### src/rtl/seg_pkg.sv
// seg_pkg: shared state encoding and segment/digit constants for the 4-digit scan controller
package seg_pkg;
  typedef enum logic [1:0] {IDLE, DRIVE, BLANK} state_e;
  localparam logic [6:0] SEG_0    = 7'h3F;
  localparam logic [6:0] SEG_1    = 7'h06;
  localparam logic [6:0] SEG_2    = 7'h5B;
  localparam logic [6:0] SEG_3    = 7'h4F;
  localparam logic [6:0] SEG_4    = 7'h66;
  localparam logic [6:0] SEG_5    = 7'h6D;
  localparam logic [6:0] SEG_6    = 7'h7D;
  localparam logic [6:0] SEG_7    = 7'h07;
  localparam logic [6:0] SEG_8    = 7'h7F;
  localparam logic [6:0] SEG_9    = 7'h6F;
  localparam logic [6:0] SEG_DASH = 7'h40;
  localparam logic [6:0] SEG_OFF  = 7'h00;
  localparam logic [3:0] DIG_OFF  = 4'hF;
endpackage

### src/rtl/seg7_dec.sv
// seg7_dec: BCD nibble to active-high a..g segments; non-decimal nibbles show a dash
module seg7_dec
  import seg_pkg::*;
(
  input  logic [3:0] nib_i,
  output logic [6:0] seg_o
);
  always_comb begin
    case (nib_i)
      4'd0:    seg_o = SEG_0;
      4'd1:    seg_o = SEG_1;
      4'd2:    seg_o = SEG_2;
      4'd3:    seg_o = SEG_3;
      4'd4:    seg_o = SEG_4;
      4'd5:    seg_o = SEG_5;
      4'd6:    seg_o = SEG_6;
      4'd7:    seg_o = SEG_7;
      4'd8:    seg_o = SEG_8;
      4'd9:    seg_o = SEG_9;
      default: seg_o = SEG_DASH;
    endcase
  end
endmodule

### src/rtl/seg_scan_ctrl.sv
// seg_scan_ctrl: multiplexed 4-digit 7-segment scanner with frame-synchronous value updates.
// Define SEG_LZ_BLANK_EN to blank leading zeros on digits 3..1.
module seg_scan_ctrl
  import seg_pkg::*;
#(
  parameter int SCAN_DIV  = 4,
  parameter int BLANK_CYC = 1
) (
  input  logic        clk1k,
  input  logic        rst_n,
  input  logic        en,
  input  logic        upd_valid,
  input  logic [15:0] upd_data,
  output logic        upd_ready,
  output logic [6:0]  seg,
  output logic [3:0]  dig,
  output logic        frame_end
);
  localparam logic [7:0] DRIVE_LAST = 8'(SCAN_DIV - 1);
  localparam logic [7:0] BLANK_LAST = 8'(BLANK_CYC - 1);

  state_e      state_q, state_d;
  logic [1:0]  idx_q, idx_d;
  logic [7:0]  cnt_q, cnt_d;
  logic [15:0] disp_q, disp_d, pend_q, pend_d;
  logic        pend_vld_q, pend_vld_d;
  logic [6:0]  seg_q, seg_d, dec_seg;
  logic [3:0]  dig_q, dig_d, nib;
  logic        fe_q, fe_d, take, load, shown;

  always_ff @(posedge clk1k or negedge rst_n) begin
    if (!rst_n) begin
      state_q <= IDLE;
      idx_q   <= '0;
      cnt_q   <= '0;
    end else begin
      state_q <= state_d;
      idx_q   <= idx_d;
      cnt_q   <= cnt_d;
    end
  end

  always_comb begin
    state_d = state_q;
    idx_d   = idx_q;
    cnt_d   = cnt_q + 8'd1;
    if (!en || (state_q != DRIVE && state_q != BLANK)) begin
      state_d = en ? DRIVE : IDLE;
      idx_d   = '0;
      cnt_d   = '0;
    end else if (state_q == DRIVE && cnt_q == DRIVE_LAST) begin
      state_d = BLANK;
      cnt_d   = '0;
    end else if (state_q == BLANK && cnt_q == BLANK_LAST) begin
      state_d = DRIVE;
      idx_d   = idx_q + 2'd1;
      cnt_d   = '0;
    end
  end

  // Pending value only reaches the display at a frame boundary or while idle.
  assign take       = upd_valid & ~pend_vld_q;
  assign load       = (state_q == IDLE || fe_q) && pend_vld_q;
  assign pend_d     = take ? upd_data : pend_q;
  assign pend_vld_d = take | (pend_vld_q & ~load);
  assign disp_d     = load ? pend_q : disp_q;
  assign nib        = 4'(disp_d >> {idx_d, 2'b00});

  seg7_dec u_dec (.nib_i(nib), .seg_o(dec_seg));

`ifdef SEG_LZ_BLANK_EN
  logic [3:0] lz;
  assign lz[3] = disp_d[15:12] == 4'd0;
  assign lz[2] = lz[3] & (disp_d[11:8] == 4'd0);
  assign lz[1] = lz[2] & (disp_d[7:4] == 4'd0);
  assign lz[0] = 1'b0;
  assign shown = ~lz[idx_d];
`else
  assign shown = 1'b1;
`endif

  // Outputs are computed from next state so the registered values line up with state_q.
  always_comb begin
    dig_d = (state_d == DRIVE) ? ~(4'b0001 << idx_d) : DIG_OFF;
    seg_d = (state_d == DRIVE && shown) ? dec_seg : SEG_OFF;
    fe_d  = state_d == BLANK && idx_d == 2'd3 && cnt_d == BLANK_LAST;
  end

  always_ff @(posedge clk1k or negedge rst_n) begin
    if (!rst_n) begin
      disp_q     <= '0;
      pend_q     <= '0;
      pend_vld_q <= 1'b0;
      seg_q      <= SEG_OFF;
      dig_q      <= DIG_OFF;
      fe_q       <= 1'b0;
    end else begin
      disp_q     <= disp_d;
      pend_q     <= pend_d;
      pend_vld_q <= pend_vld_d;
      seg_q      <= seg_d;
      dig_q      <= dig_d;
      fe_q       <= fe_d;
    end
  end

  assign upd_ready = ~pend_vld_q;
  assign seg       = seg_q;
  assign dig       = dig_q;
  assign frame_end = fe_q;
endmodule
### config.mk
export PLATFORM = asap7
export DESIGN_NAME = seg_scan_ctrl
export DESIGN_NICKNAME = d
export VERILOG_FILES = /design/src/rtl/seg_pkg.sv /design/src/rtl/seg7_dec.sv /design/src/rtl/seg_scan_ctrl.sv
export SDC_FILE = /design/constraint.sdc
export NUM_CORES = 1
export LEC_CHECK = 0
export BUFFER_PORTS_ARGS = -buffer_cell BUFx3_ASAP7_75t_R
export CAP_MARGIN = 20
export CORE_MARGIN = 1
export CORE_UTILIZATION = 35
export CORNER = TC
export CTS_CLUSTER_DIAMETER = 8
export DETAILED_ROUTE_END_ITERATION = 8
export MAX_ROUTING_LAYER = M5
export SLEW_MARGIN = 20
export SYNTH_ARGS = -nofsm -noshare
export SYNTH_HDL_FRONTEND = slang
export SYNTH_SLANG_ARGS = --single-unit
### constraint.sdc
# times in ps, capacitances in fF
create_clock -name clk1k -period 520 [get_ports clk1k]
set_input_delay 0 -clock clk1k [delete_from_list [all_inputs] [get_ports clk1k]]
set_output_delay 0 -clock clk1k [all_outputs]
set_load 5 [all_outputs]
# Word level (Yosys, flattened, before mapping)
# Memory sizes are Yosys's and may differ from the RTL's.
# Cells that the tools add are included.
[totals]
mem_count = 1
mem_bits_ro = 112
input_bits = 20
register_bits = 57
wordCells = 53
output_inout_bits = 13
[memory_table]
columns = ["name", "depth", "word_bits", "read_ports", "rd_clocked_by_memory_dff", "write_ports", "line", "text"]
rows = [
  ["(name not given)", 16, 7, 1, 0, 0, "seg7_dec.sv:9", "case (nib_i)"],
]
[op_classes]
muxes = 13
shift = 2
bitwise_logic = 6
reduce_logical = 12
addsub = 2
n_eq_ne = 8
[ops]
columns = ["cell", "count"]
rows = [
  ["8-bit 2-to-1 mux", 3],
  ["8-bit zero test", 2],
  ["16-bit 2-to-1 mux", 1],
  ["16-bit by 4-bit >> shifter with 4-bit output", 1],
  ["2-bit 2-to-1 mux", 6],
  ["8-bit by 1-bit adder with 8-bit output, second input constant", 1],
  ["8-bit by 2-bit == test with 1-bit output, second input constant", 1],
  ["7-bit 2-to-1 mux", 1],
  ["2-bit == test, second input constant", 3],
  ["1-bit logical AND", 6],
  ["2-bit by 1-bit == test with 1-bit output, second input constant", 2],
  ["4-bit 2-to-1 mux", 1],
  ["4-bit NOT", 1],
  ["1-bit by 2-bit left shift with 4-bit output, first input constant", 1],
  ["2-bit by 1-bit adder with 2-bit output, second input constant", 1],
  ["1-bit bitwise AND", 2],
  ["2-bit zero test", 1],
  ["1-bit logical OR", 2],
  ["2-bit by 1-bit != test with 1-bit output, second input constant", 1],
  ["2-bit != test, second input constant", 1],
  ["1-bit NOT", 2],
  ["1-bit zero test", 1],
  ["1-bit 2-to-1 mux", 1],
  ["1-bit OR", 1],
]

# Depth between registers and ports, before layout
# Gate-level depths: netlist of run 1.
[logic_depth]
ltp_word = 8
depth_mapped = 12
ltp_nobuf = 10

# By module
# A second synthesis of run 1 with hierarchy kept.
[hier_totals]
cells_unflattened = 289
hier_area_um2 = 44.513
[modules_own_cells]
columns = ["mod", "seq_area_each_um2", "instances", "area_per_inst_um2", "cells_each"]
rows = [
  ["seg_scan_ctrl", 21.608, 1, 41.801, 262],
  ["seg7_dec", 0.000, 1, 2.712, 27],
]

# Worst setup path after synthesis of run 1
# Ideal clock, no wire load.
[synth_path]
path_kind = "flip-flop to flip-flop"
from = "register state_q[1]"
to = "register seg_q[5], in the netlist seg[5]"
arrival_time_ps = 372.6
path_stages_with_launch = 12
setup_time_ps = 20.0
synth_period_minus_slack_ps = 392.6
n_path_buf = 2
required_ps = 500.0
path_slack_ps = 127.4
path_cell_list = "DFFASRHQNx1 -> INVx1 -> AND4x1 -> AND5x2 -> AOI21x1 -> BUFx6f -> OR2x2 -> AO32x1 -> BUFx2 -> INVx1 -> OA21x2 -> OA211x2"
[synth_between]
elab_chain_len = 8
word_cells_on_any_way = 22
cone_classes = "5 x eq/ne; 1 x shift; 8 x mux; 7 x reduce/logical; 1 x memory"
[synth_rtl]
columns = ["element", "line", "text"]
rows = [
  ["start, declared", "seg_scan_ctrl.sv:22", "state_e state_q, state_d;"],
  ["start signal, assigned", "seg_scan_ctrl.sv:37", "state_q <= state_d;"],
  ["2-bit == test", "seg_scan_ctrl.sv:54", "end else if (state_q == BLANK && cnt_q == BLANK_LAST) begin"],
  ["1-bit logical AND", "seg_scan_ctrl.sv:54", ""],
  ["2-bit 2-to-1 mux", "seg_scan_ctrl.sv:54", ""],
  ["2-bit 2-to-1 mux", "seg_scan_ctrl.sv:51", "end else if (state_q == DRIVE && cnt_q == DRIVE_LAST) begin"],
  ["2-bit 2-to-1 mux", "seg_scan_ctrl.sv:47", "if (!en || (state_q != DRIVE && state_q != BLANK)) begin"],
  ["16-bit by 4-bit >> shifter with 4-bit output", "seg_scan_ctrl.sv:67", "assign nib = 4'(disp_d >> {idx_d, 2'b00});"],
  ["memory read 16 x 7 bit", "n/a", ""],
  ["7-bit 2-to-1 mux (*)", "seg_scan_ctrl.sv:85", "seg_d = (state_d == DRIVE && shown) ? dec_seg : SEG_OFF;"],
  ["named net seg_d[5]", "seg_scan_ctrl.sv:27", "logic [6:0] seg_q, seg_d, dec_seg;"],
  ["end signal, assigned", "seg_scan_ctrl.sv:101", "seg_q <= seg_d;"],
  ["end, declared", "seg_scan_ctrl.sv:27", ""],
]
# The timed path passes the listed nets; every way through them passes the cells marked *.
# A chain may end at the register's enable or synchronous reset.

# Worst setup path in the final report of run 1
[layout_path]
from = "register state_q[0]"
to = "register seg_q[3], in the netlist seg[3]"
# Same word-level chain as after synthesis.

==> metrics, run 1 <==
run status=finished clean; post-CTS setup buffer count=0; Detail Placement HPWL=469 um; Pre-Repair DR Iteration Count=2; total negative slack=0 ps; Netlist cell types=31; RSZ-0062 raised after global routing=no; library cell used as clock root buffer=BUFx4; worst hold path endpoint=pend_q[5]; Crit Path Category=register to register; TritonCTS clock tree=built; clock-pin slew reported for the worst setup and hold paths after clock tree synthesis=approximately 23 ps; relative slew slack=0.582; maximum fanout along the worst path=16; number of global-route vias before repair=roughly 2.6k; sequential area share after synthesis=0.518; launch point of the worst hold path=upd_data[5]; Yosys warning total=1; Synth area leaders=DFFASRHQNx1 52%, AO21x1 6.1%, AND2x2 4.8%, NOR2x1 4.2%, NAND2x1 4.0%; Die Wd=12.9 um; mean number of vias per cell=roughly 5.4; Total Routing Usage GR=0.0705; top cell type's share of synthesized area=0.518; H-Tree Depth=3; cell type with the largest total area after synthesis=DFFASRHQNx1; post-synthesis cell area=41.7 um2; worst-margin pin slew=134 ps; pre-CTS setup slack=68.0 ps; std cell rows=40; number of diodes added for antenna fixing=0; Top-Level Pins=33; MaxCap Viol Count=0; worst flop-to-flop path endpoint=seg[3]; global-route congestion overflow total=0; post-synthesis to final-layout area growth=31.2%; Post-Layout Inst Area=~55 um2; portion of the clock cycle consumed by the worst path in the final layout=0.878; highest-delay cell along the critical path=DFFASRHQNx1; Die Y=12.9 um; hold-fix buffers at CTS=61; leakage power summed over all cells=38.6 nW; class of the tightest hold or removal check=primary input to register; Worst Path Required=~560 ps; arrival time reported for the critical path endpoint=500 ps; Fin. Hold Viols=0; Reg-to-Reg Start=state_q[0]; gpl congestion=0.567; fraction of the mapped netlist area in compound gates=0.162; average wire per standard cell=1.34 um; Max Fclk=2.19 GHz; number of cell instances on the worst register-to-register path=9; flip-flop and latch count after synthesis=57; gate count of the mapped netlist=280; fraction of layout instances using a drive strength above 1=0.396; latest clock arrival within the worst-skew pair=62 ps; first-pass GRT wire length=1.17 mm; starting DRC count in detailed routing=between 70 and 80; placed cell area=48.0 um2; floorplan core area=117 um2; total number of vias=2,788; Max Root-Sink Buffers=2; xor and xnor fraction of the mapped netlist area=0.0196; number of cells traversed by the worst hold path=5; DRC errors left=0; simple-gate portion of the synthesized area=0.220; final count of negative-setup-slack endpoints=0; min Tclk post-route=457 ps; TritonCTS Buffers=9; chain of cells forming the critical path=XOR2x1, AND2x4, AND5x2, AOI21x1, OA21x2, AO32x1, AND2x4, OA22x2, OA211x2; peak supply drop=2.44 mV; number of slew-limit violations in the final report=0; die area=roughly 170 um2; Critical Path Max Stage Delay=87 ps; largest net degree at the start of global routing=54; starting utilization of the core area=0.356; worst setup margin=63.4 ps; clock sink count=57; post-detailed-route count of antenna-violating nets=0; endpoint type of the worst setup path=register; worst clock skew=around 4.4 ps; Most common cell on crit path=AND2x4; final layout net count=449; minimum setup slack among reg-to-reg paths=63 ps; Worst Setup Start Kind=register; CTS-repair resized insts=0; average footprint of a synthesized cell=0.149 um2; largest family of logic cells by synthesized area=simple AND/OR/NAND/NOR gates; power per cell area=7030 nW/um2; IO buf count=32; post-detailed-routing wire length=688 um; synthesized-area fraction occupied by adder cells=0
[final cells by class]
class,count,area (um2)
fillers,614,62.5
clock inverters,5,0.437
flip-flops and latches,57,21.6
clock buffers,11,1.33
inverters,37,1.65
well taps,80,2.33
tie cells,57,2.49
repair buffers,99,8.12
multi-input cells,168,16.8
[per-stage QoR]
step | utilization | power [mW] | hold WS [ps] | std cells
after floorplan | - | 0.252 | -26.7 | 336
after global placement | 0.409 | 0.267 | 23.2 | 435
after detailed placement | 0.409 | 0.267 | 23.4 | 435
after CTS | 0.462 | 0.386 | 3.47 | 512
after global routing | 0.467 | 0.399 | 2.76 | 514
final | 0.467 | 0.385 | 4.79 | 514
[worst max-delay path: cells and delay by family (launching register included)]
family / cells / cell delay (ps)
AO/OA/AOI/OAI: 5 / 206
AND/OR/NAND/NOR: 3 / 100
flip-flops: 1 / 87
XOR/XNOR: 1 / 40
[flip-flops by register name, summed over array words and instances, names as in the netlist]
| name | count |
|---|---|
| pend_q | 16 |
| dig | 4 |
| seg | 7 |
| cnt_q | 8 |
| idx_q | 2 |
| state_q | 2 |
| frame_end | 1 |
| disp_q | 16 |
| pend_vld_q | 1 |
[logic make-up after synthesis]
logic type,count (synthesis)
xor+xnor,5
flops,57
compound gates,67
buf+inv,54
other cells,1
simple gates,96
[Yosys cell counts (all sizes together)]
cell type  instances
AND2              25
AND3               9
AND4               2
AND5               2
AO21              29
AO32               4
AOI21             12
BUF               17
DFFASRHQN         57
INV               37
NAND2             19
NAND3              1
NOR2              20
NOR3               2
OA21              16
OA211              2
OA22               1
OAI21              3
OR2                5
OR3                8
OR4                3
TIEHI              1
XNOR2              1
XOR2               4
[worst max path at each step]
stage,start,end,slack [ps],cells after the start
6_report,state_q[0],seg[3],63,9
5_1_grt,state_q[0],seg[3],47,9
4_1_cts,state_q[0],seg[3],64,9
3_5_place_dp,state_q[0],seg[3],68,9
3_3_place_gp,state_q[0],seg[3],73,9
2_1_floorplan,state_q[1],seg[5],127,11
[cell usage in the layout (no fill, tap or decap), drive strengths merged]
cell type | synthesis | routed
BUF | 17 | 110
AO32 | 4 | 4
OR2 | 5 | 5
NOR2 | 20 | 20
OR4 | 3 | 3
AOI21 | 12 | 12
AND2 | 25 | 25
NAND2 | 19 | 19
OA22 | 1 | 1
OAI21 | 3 | 3
DFFASRHQN | 57 | 57
OA21 | 16 | 16
AND3 | 9 | 9
OA211 | 2 | 2
XOR2 | 4 | 4
XNOR2 | 1 | 1
NAND3 | 1 | 1
INV | 37 | 42
NOR3 | 2 | 2
OR3 | 8 | 8
AND4 | 2 | 2
AND5 | 2 | 2
AO21 | 29 | 29
TIEHI | 1 | 57
[report_power, final]
part / total, mW / internal (mW) / switching [mW]
logic: 0.127 / 0.0637 / 0.0636
clock network: 0.104 / 0.0517 / 0.0527
registers: 0.153 / 0.140 / 0.0128
[layer usage]
metal	up-vias	part of all wire	track usage	wire length (um)
M1	1140	-	-	-
M2	1527	0.43	0.124	294
M3	102	0.47	0.103	320
M4	19	0.080	0.0195	55
M5	0	0.026	0.0199	18
M6	0	0	-	0
M7	-	0	-	0
Power figures use the tool's default switching activity.
==> run 2: changes to the inputs <==
--- a/config.mk
+++ b/config.mk
@@ -5,6 +5,7 @@
 export SDC_FILE = /design/constraint.sdc
 export NUM_CORES = 1
 export LEC_CHECK = 0
+export ABC_AREA = 1
 export BUFFER_PORTS_ARGS = -buffer_cell BUFx3_ASAP7_75t_R
 export CAP_MARGIN = 20
 export CORE_MARGIN = 1
@@ -16,4 +17,6 @@
 export SLEW_MARGIN = 20
 export SYNTH_ARGS = -nofsm -noshare
 export SYNTH_HDL_FRONTEND = slang
+export SYNTH_HIERARCHICAL = 1
+export SYNTH_MINIMUM_KEEP_SIZE = 0
 export SYNTH_SLANG_ARGS = --single-unit
==> metrics, run 2 <==
Total Routing Usage GR=0.0667 (-0.00378); Crit Path Category=register to register; Max Root-Sink Buffers=2 (unchanged); post-detailed-route count of antenna-violating nets=0 (unchanged); post-layout utilization of the core=0.458 (-0.00903); synthesized-area fraction occupied by adder cells=0 (unchanged); starting utilization of the core area=0.357 (+0.00164); highest-delay cell along the critical path=DFFASRHQNx1; Primary FF master, synth=DFFASRHQNx1; global-route congestion overflow total=0 (unchanged); endpoint type of the worst setup path=register; average footprint of a synthesized cell=0.145 um2 (-3.0%); class of the tightest hold or removal check=primary input to register; peak supply drop=2.54 mV (+3.8%); number of diodes added for antenna fixing=0 (unchanged); sequential area share after synthesis=0.466 (-0.0524); TritonCTS Buffers=9 (unchanged); power per cell area=7670 nW/um2 (+9.1%); gpl congestion=0.529 (-6.7%); number of global-route vias before repair=2,766 (+4.8%); Worst Setup Start Kind=register; mean number of vias per cell=5.13 (-5.5%); std cell rows=42 (+5.0%); MaxCap Viol Count=0 (unchanged); filler cell count=688 (+12%); worst-margin pin slew=146 ps (+11.8 ps); IO buf count=32 (unchanged); RSZ-0062 raised after global routing=no; total number of vias=2,866 (+2.8%); maximum fanout along the worst path=17 (+1); synth cell count leaders=57 x DFFASRHQNx1, 54 x INVx1, 35 x OAI21x1; Die Y=13.5 um (+4.6%); gate count of the mapped netlist=321 (+15%); total negative slack=0 ps (unchanged); Yosys warning total=33 (+32); clock-pin slew reported for the worst setup and hold paths after clock tree synthesis=21 ps (-2 ps); flip-flop and latch count after synthesis=57 (unchanged); first-pass GRT wire length=1.20 mm (+2.8%); post-synthesis cell area=46.4 um2 (+11%); wire length on M2=303 um (+3.1%); DRC errors left=0 (unchanged); arrival time reported for the critical path endpoint=481 ps (-20 ps); registers with the most flip-flops=disp_q x16, pend_q x16, cnt_q x8; post-synthesis to final-layout area growth=28.1%; Critical Path Max Stage Delay=74 ps (-13 ps); Pre-Repair DR Iteration Count=3 (+1); largest net degree at the start of global routing=54 (unchanged); min Tclk post-route=438 ps (-18.9 ps); number of slew-limit violations in the final report=0 (unchanged); Die Wd=13.5 um (+4.6%); starting DRC count in detailed routing=59 (-22%); most common cell in the synthesized netlist=DFFASRHQNx1; average wire per standard cell=1.24 um (-7.5%); simple-gate portion of the synthesized area=0.272 (+0.0519); FFs w/ async S/R, synth=1.00 (unchanged); area used by multi-input combinational logic=20.5 um2 (+23%); Top-Level Pins=33 (unchanged); relative slew slack=0.545 (-0.0369); portion of the clock cycle consumed by the worst path in the final layout=0.842 (-0.0364); post-CTS setup buffer count=0 (unchanged); floorplan core area=130 um2 (+11%); Synth area leaders=DFFASRHQNx1 47%, OAI21x1 8.8%, NOR2x1 5.8%, INVx1 5.1%, NAND2x1 4.9%; worst clock skew=4.27 ps (-0.112 ps); area taken by flip-flops and latches=21.6 um2 (unchanged); final count of negative-setup-slack endpoints=0 (unchanged); Most common cell on crit path=NOR2x2; top cell type's share of synthesized area=0.466 (-0.0524); largest family of logic cells by synthesized area=simple AND/OR/NAND/NOR gates; xor and xnor fraction of the mapped netlist area=0.0141 (-0.00544); Max Fclk=2.29 GHz (+4.3%); final layout net count=490 (+9.1%); Worst path top cell family by delay=simple AND/OR/NAND/NOR gates; leakage power summed over all cells=40.2 nW (+4.0%); routed wl M3=330 um (+3.1%); clock sink count=57 (unchanged); latest clock arrival within the worst-skew pair=61 ps (about the same); Worst Path Required=563 ps (about the same); most frequent cells in the layout=57 x DFFASRHQNx1, 57 x TIEHIx1, 56 x BUFx2, 54 x INVx1, 35 x OAI21x1; chain of cells forming the critical path=INVx2, OA21x2, NOR2x2, BUFx3, NAND2x1, OAI21x1, NOR2x2, OAI21x1, NAND2x2, NOR2x2, INVx1, XOR2x1, AND2x2; fraction of layout instances using a drive strength above 1=0.349 (-0.0468); Detail Placement HPWL=512 um (+9.2%); M4 WL=41 um (-25%); post-detailed-routing wire length=692 um (+0.58%); run status=finished clean; fraction of the mapped netlist area in compound gates=0.156 (-0.00572); highest metal layer with signal wires=M5; die area=183 um2 (+9.5%); library cell used as clock root buffer=BUFx4; worst path buffer plus inverter count=3 (+3); TritonCTS clock tree=built; H-Tree Depth=3 (unchanged); Netlist cell types=27 (-13%); cell type with the largest total area after synthesis=DFFASRHQNx1; Fin. Hold Viols=0 (unchanged)
## run 2: report_power, final
part           switching (mW)  total, mW  internal, mW
Combinational           0.102      0.178        0.0757
Clock                  0.0488      0.112        0.0636
Sequential             0.0164      0.165         0.149
## run 2: what timing repair did
item,4_1_cts,5_1_grt
setup endpoints to repair,0,0
hold buffers,56,0
gates resized for setup,0,0
hold endpoints to repair,79,0
## run 2: tightest hold or removal path: cells and delay by family
family / cells / cell delay [ps]
AO/OA/AOI/OAI: 1 / 19
buffers and inverters: 4 / 65
## run 2: cell type report
cell class              count  area share
repair buffers             91       0.125
clock buffers              13      0.0287
multi-input cells         190       0.346
clock inverters             3     0.00368
well taps                  84      0.0412
flip-flops and latches     57       0.364
inverters                  64      0.0503
tie cells                  57      0.0419
## run 2: path summary, 6_finish.rpt
kind                                    from         end  slack [ps]  cells after the start
worst max-delay path              state_q[0]      seg[0]          82                     13
worst min register to register    disp_q[15]  disp_q[15]          54                      1
worst min-delay path            upd_data[15]  pend_q[15]           7                      5
max in group asynchronous              rst_n   pend_q[3]         426                      7
min in group asynchronous              rst_n      dig[3]          10                      6
worst max register to register    state_q[0]      seg[0]          82                     13
## run 2: stage by stage
step           total power [mW]  instance area [um2]  std cells  worst slack, ps  hold slack [ps]
6_report                  0.456                 59.4        559             82.4             6.74
5_1_grt                   0.475                 59.4        559             66.3             4.26
4_1_cts                   0.459                 59.0        557             82.6             5.56
3_5_place_dp              0.333                 53.0        485             88.6             23.3
3_3_place_gp              0.332                 53.0        485             91.4             23.2
2_1_floorplan             0.311                 48.9        377              136            -26.7
## run 2: kinds of logic after synthesis
kind of cell / count (synthesis)
xor gates and xnor gates: 4
buffers and inverters: 73
and+or+nand+nor: 119
other: 1
AOI/OAI and AO/OA: 67
DFF: 57
## run 2: routing by layer
metal	vias to the layer above	GRT usage
M7	-	-
M6	0	-
M5	0	0.0182
M4	18	0.0159
M3	82	0.0973
M2	1547	0.120
M1	1219	-
==> run 3: changes to the inputs <==
==> constraint.sdc (replaced) <==
# times in ps, capacitances in fF
create_clock -name clk1k -period 435 [get_ports clk1k]
set_input_delay 0 -clock clk1k [delete_from_list [all_inputs] [get_ports clk1k]]
set_output_delay 0 -clock clk1k [all_outputs]
set_load 5 [all_outputs]
==> metrics, run 3 (synthesized netlist as in run 2, its figures left out) <==
Max Root-Sink Buffers=2 (unchanged); IO buf count=32 (unchanged); Reg-to-Reg Start=state_q[0]; Total Routing Usage GR=0.0713 (+0.00459); highest-delay cell along the critical path=DFFASRHQNx1; most heavily used metal layer in global routing=M2; fraction of layout instances using a drive strength above 1=0.364 (+0.0147); most frequent cells in the layout=57 x DFFASRHQNx1, 57 x TIEHIx1, 56 x BUFx2, 54 x INVx1, 43 x BUFx3; final layout net count=501 (+2.2%); largest net degree at the start of global routing=54 (unchanged); Critical Path Max Stage Delay=75 ps (about the same); first-pass GRT wire length=1.28 mm (+6.2%); Worst Path Required=481 ps (-82 ps); power per cell area=9000 nW/um2 (+17%); floorplan core area=130 um2 (unchanged); TritonCTS clock tree=built; CTS-repair resized insts=0 (unchanged); worst clock skew=4.36 ps (+0.0990 ps); RSZ-0062 raised after global routing=no; min Tclk post-route=414 ps (-23.9 ps); Crit Path Category=register to register; source of the critical timing path=state_q[0]; total negative slack=0 ps (unchanged); latest clock arrival within the worst-skew pair=62 ps (about the same); starting utilization of the core area=0.357 (unchanged); area taken by flip-flops and latches=21.6 um2 (unchanged); total number of vias=2,917 (+1.8%); number of slew-limit violations in the final report=0 (unchanged); M3 layer usage reported by global route=0.104 (+0.00664); arrival time reported for the critical path endpoint=460 ps (-20 ps); global-route congestion overflow total=0 (unchanged); clock-pin slew reported for the worst setup and hold paths after clock tree synthesis=21 ps (about the same); H-Tree Depth=3 (unchanged); library cell used as clock root buffer=BUFx4; chain of cells forming the critical path=INVx2, OA21x2, NOR2x2, BUFx6f, NAND2x1, OAI21x1, NOR2x2, OAI21x1, NAND2x2, NOR2x2, INVx1, XOR2x1, AND2x2; Die Wd=13.5 um (unchanged); Top-Level Pins=33 (unchanged); TritonCTS Buffers=9 (unchanged); Max Fclk=2.42 GHz (+5.8%); starting DRC count in detailed routing=48 (-19%); portion of the clock cycle consumed by the worst path in the final layout=0.951 (+0.110); DRC errors left=0 (unchanged); global-route M4 utilization=0.0221 (+0.00618); worst path buffer plus inverter count=3 (unchanged); class of the tightest hold or removal check=primary input to register; clock sink count=57 (unchanged); post-detailed-route count of antenna-violating nets=0 (unchanged); post-synthesis to final-layout area growth=30.4%; Post-Layout Inst Area=60.5 um2 (+1.8%); Fin. Hold Viols=0 (unchanged); relative slew slack=0.541 (-0.00352); Worst Setup Start Kind=register; maximum fanout along the worst path=21 (+4); number of global-route vias before repair=2,866 (+3.6%); Detail Placement HPWL=520 um (+1.6%); number of diodes added for antenna fixing=0 (unchanged); peak supply drop=2.65 mV (+4.3%); Pre-Repair DR Iteration Count=2 (-1); average wire per standard cell=1.28 um (+3.6%); area used by multi-input combinational logic=20.5 um2 (unchanged); filler cell count=696 (+1.2%); leakage power summed over all cells=42.5 nW (+5.8%); std cell rows=42 (unchanged); Worst path top cell family by delay=simple AND/OR/NAND/NOR gates; placed cell area=53.6 um2 (+1.1%); final count of negative-setup-slack endpoints=0 (unchanged); die area=183 um2 (unchanged); worst-margin pin slew=147 ps (+1.13 ps); Die Y=13.5 um (unchanged); Most common cell on crit path=NOR2x2; endpoint type of the worst setup path=register; launch point of the worst hold path=upd_data[0]; mean number of vias per cell=5.12 (-0.18%); MaxCap Viol Count=0 (unchanged); M2 routing resource usage after global routing=0.126 (+0.00612); post-detailed-routing wire length=731 um (+5.6%); gpl congestion=0.532 (+0.47%); run status=finished clean; registers with the most flip-flops=disp_q x16, pend_q x16, cnt_q x8
==> run 3: metrics by stage <==
| stage | setup WS (ps) | hold WS [ps] | util | std cells | total power, mW |
|---|---|---|---|---|---|
| 2_1_floorplan | 51.1 | -26.7 | - | 377 | 0.371 |
| 3_3_place_gp | 21.4 | 23.2 | 0.413 | 491 | 0.397 |
| 3_5_place_dp | 17.2 | 23.4 | 0.413 | 491 | 0.398 |
| 4_1_cts | 11.6 | 3.63 | 0.459 | 563 | 0.548 |
| 5_1_grt | 3.68 | 2.67 | 0.466 | 570 | 0.568 |
| 6_report | 21.2 | 5.36 | 0.466 | 570 | 0.545 |
==> run 3: path summary, 6_finish.rpt <==
kind,to,slack (ps),cells after the start
min reg2reg,disp_q[12],54,1
max reg2reg,seg[0],21,13
max,seg[0],21,13
min,pend_q[0],5,5
min in group asynchronous,dig[3],11,6
max in group asynchronous,pend_q[7],350,7
==> run 3: repair_timing <==
action                     in CTS  in global routing
hold endpoints to repair       79                  0
hold buffers                   56                  0
setup endpoints to repair       0                  4
setup buffers                   0                  5
==> run 3: per-layer routing <==
metal  share of wire  wire (um)
M4             0.063         46
M3              0.49        356
M6                 0          0
M7                 0          0
M2              0.43        311
M5             0.023         17
==> run 3: layout make-up <==
cell class / instances / area share
clock buffers: 13 / 0.0277
clock inverters: 3 / 0.00386
inverters: 64 / 0.0494
multi-input cells: 190 / 0.340
flip-flops and latches: 57 / 0.357
well taps: 84 / 0.0405
tie cells: 57 / 0.0412
repair buffers: 102 / 0.141
==> run 3: tightest hold or removal path, stage by stage <==
cell and delay [ps]:
BUFx2 15, BUFx3 16, BUFx2 17, AO21x1 19
BUFx2 17
==> run 3: where the power goes <==
group,internal [mW],leakage (nW),switching (mW),total [mW]
Clock,0.0742,2.42,0.0585,0.133
Combinational,0.0915,30.5,0.123,0.215
Sequential,0.178,9.59,0.0193,0.197
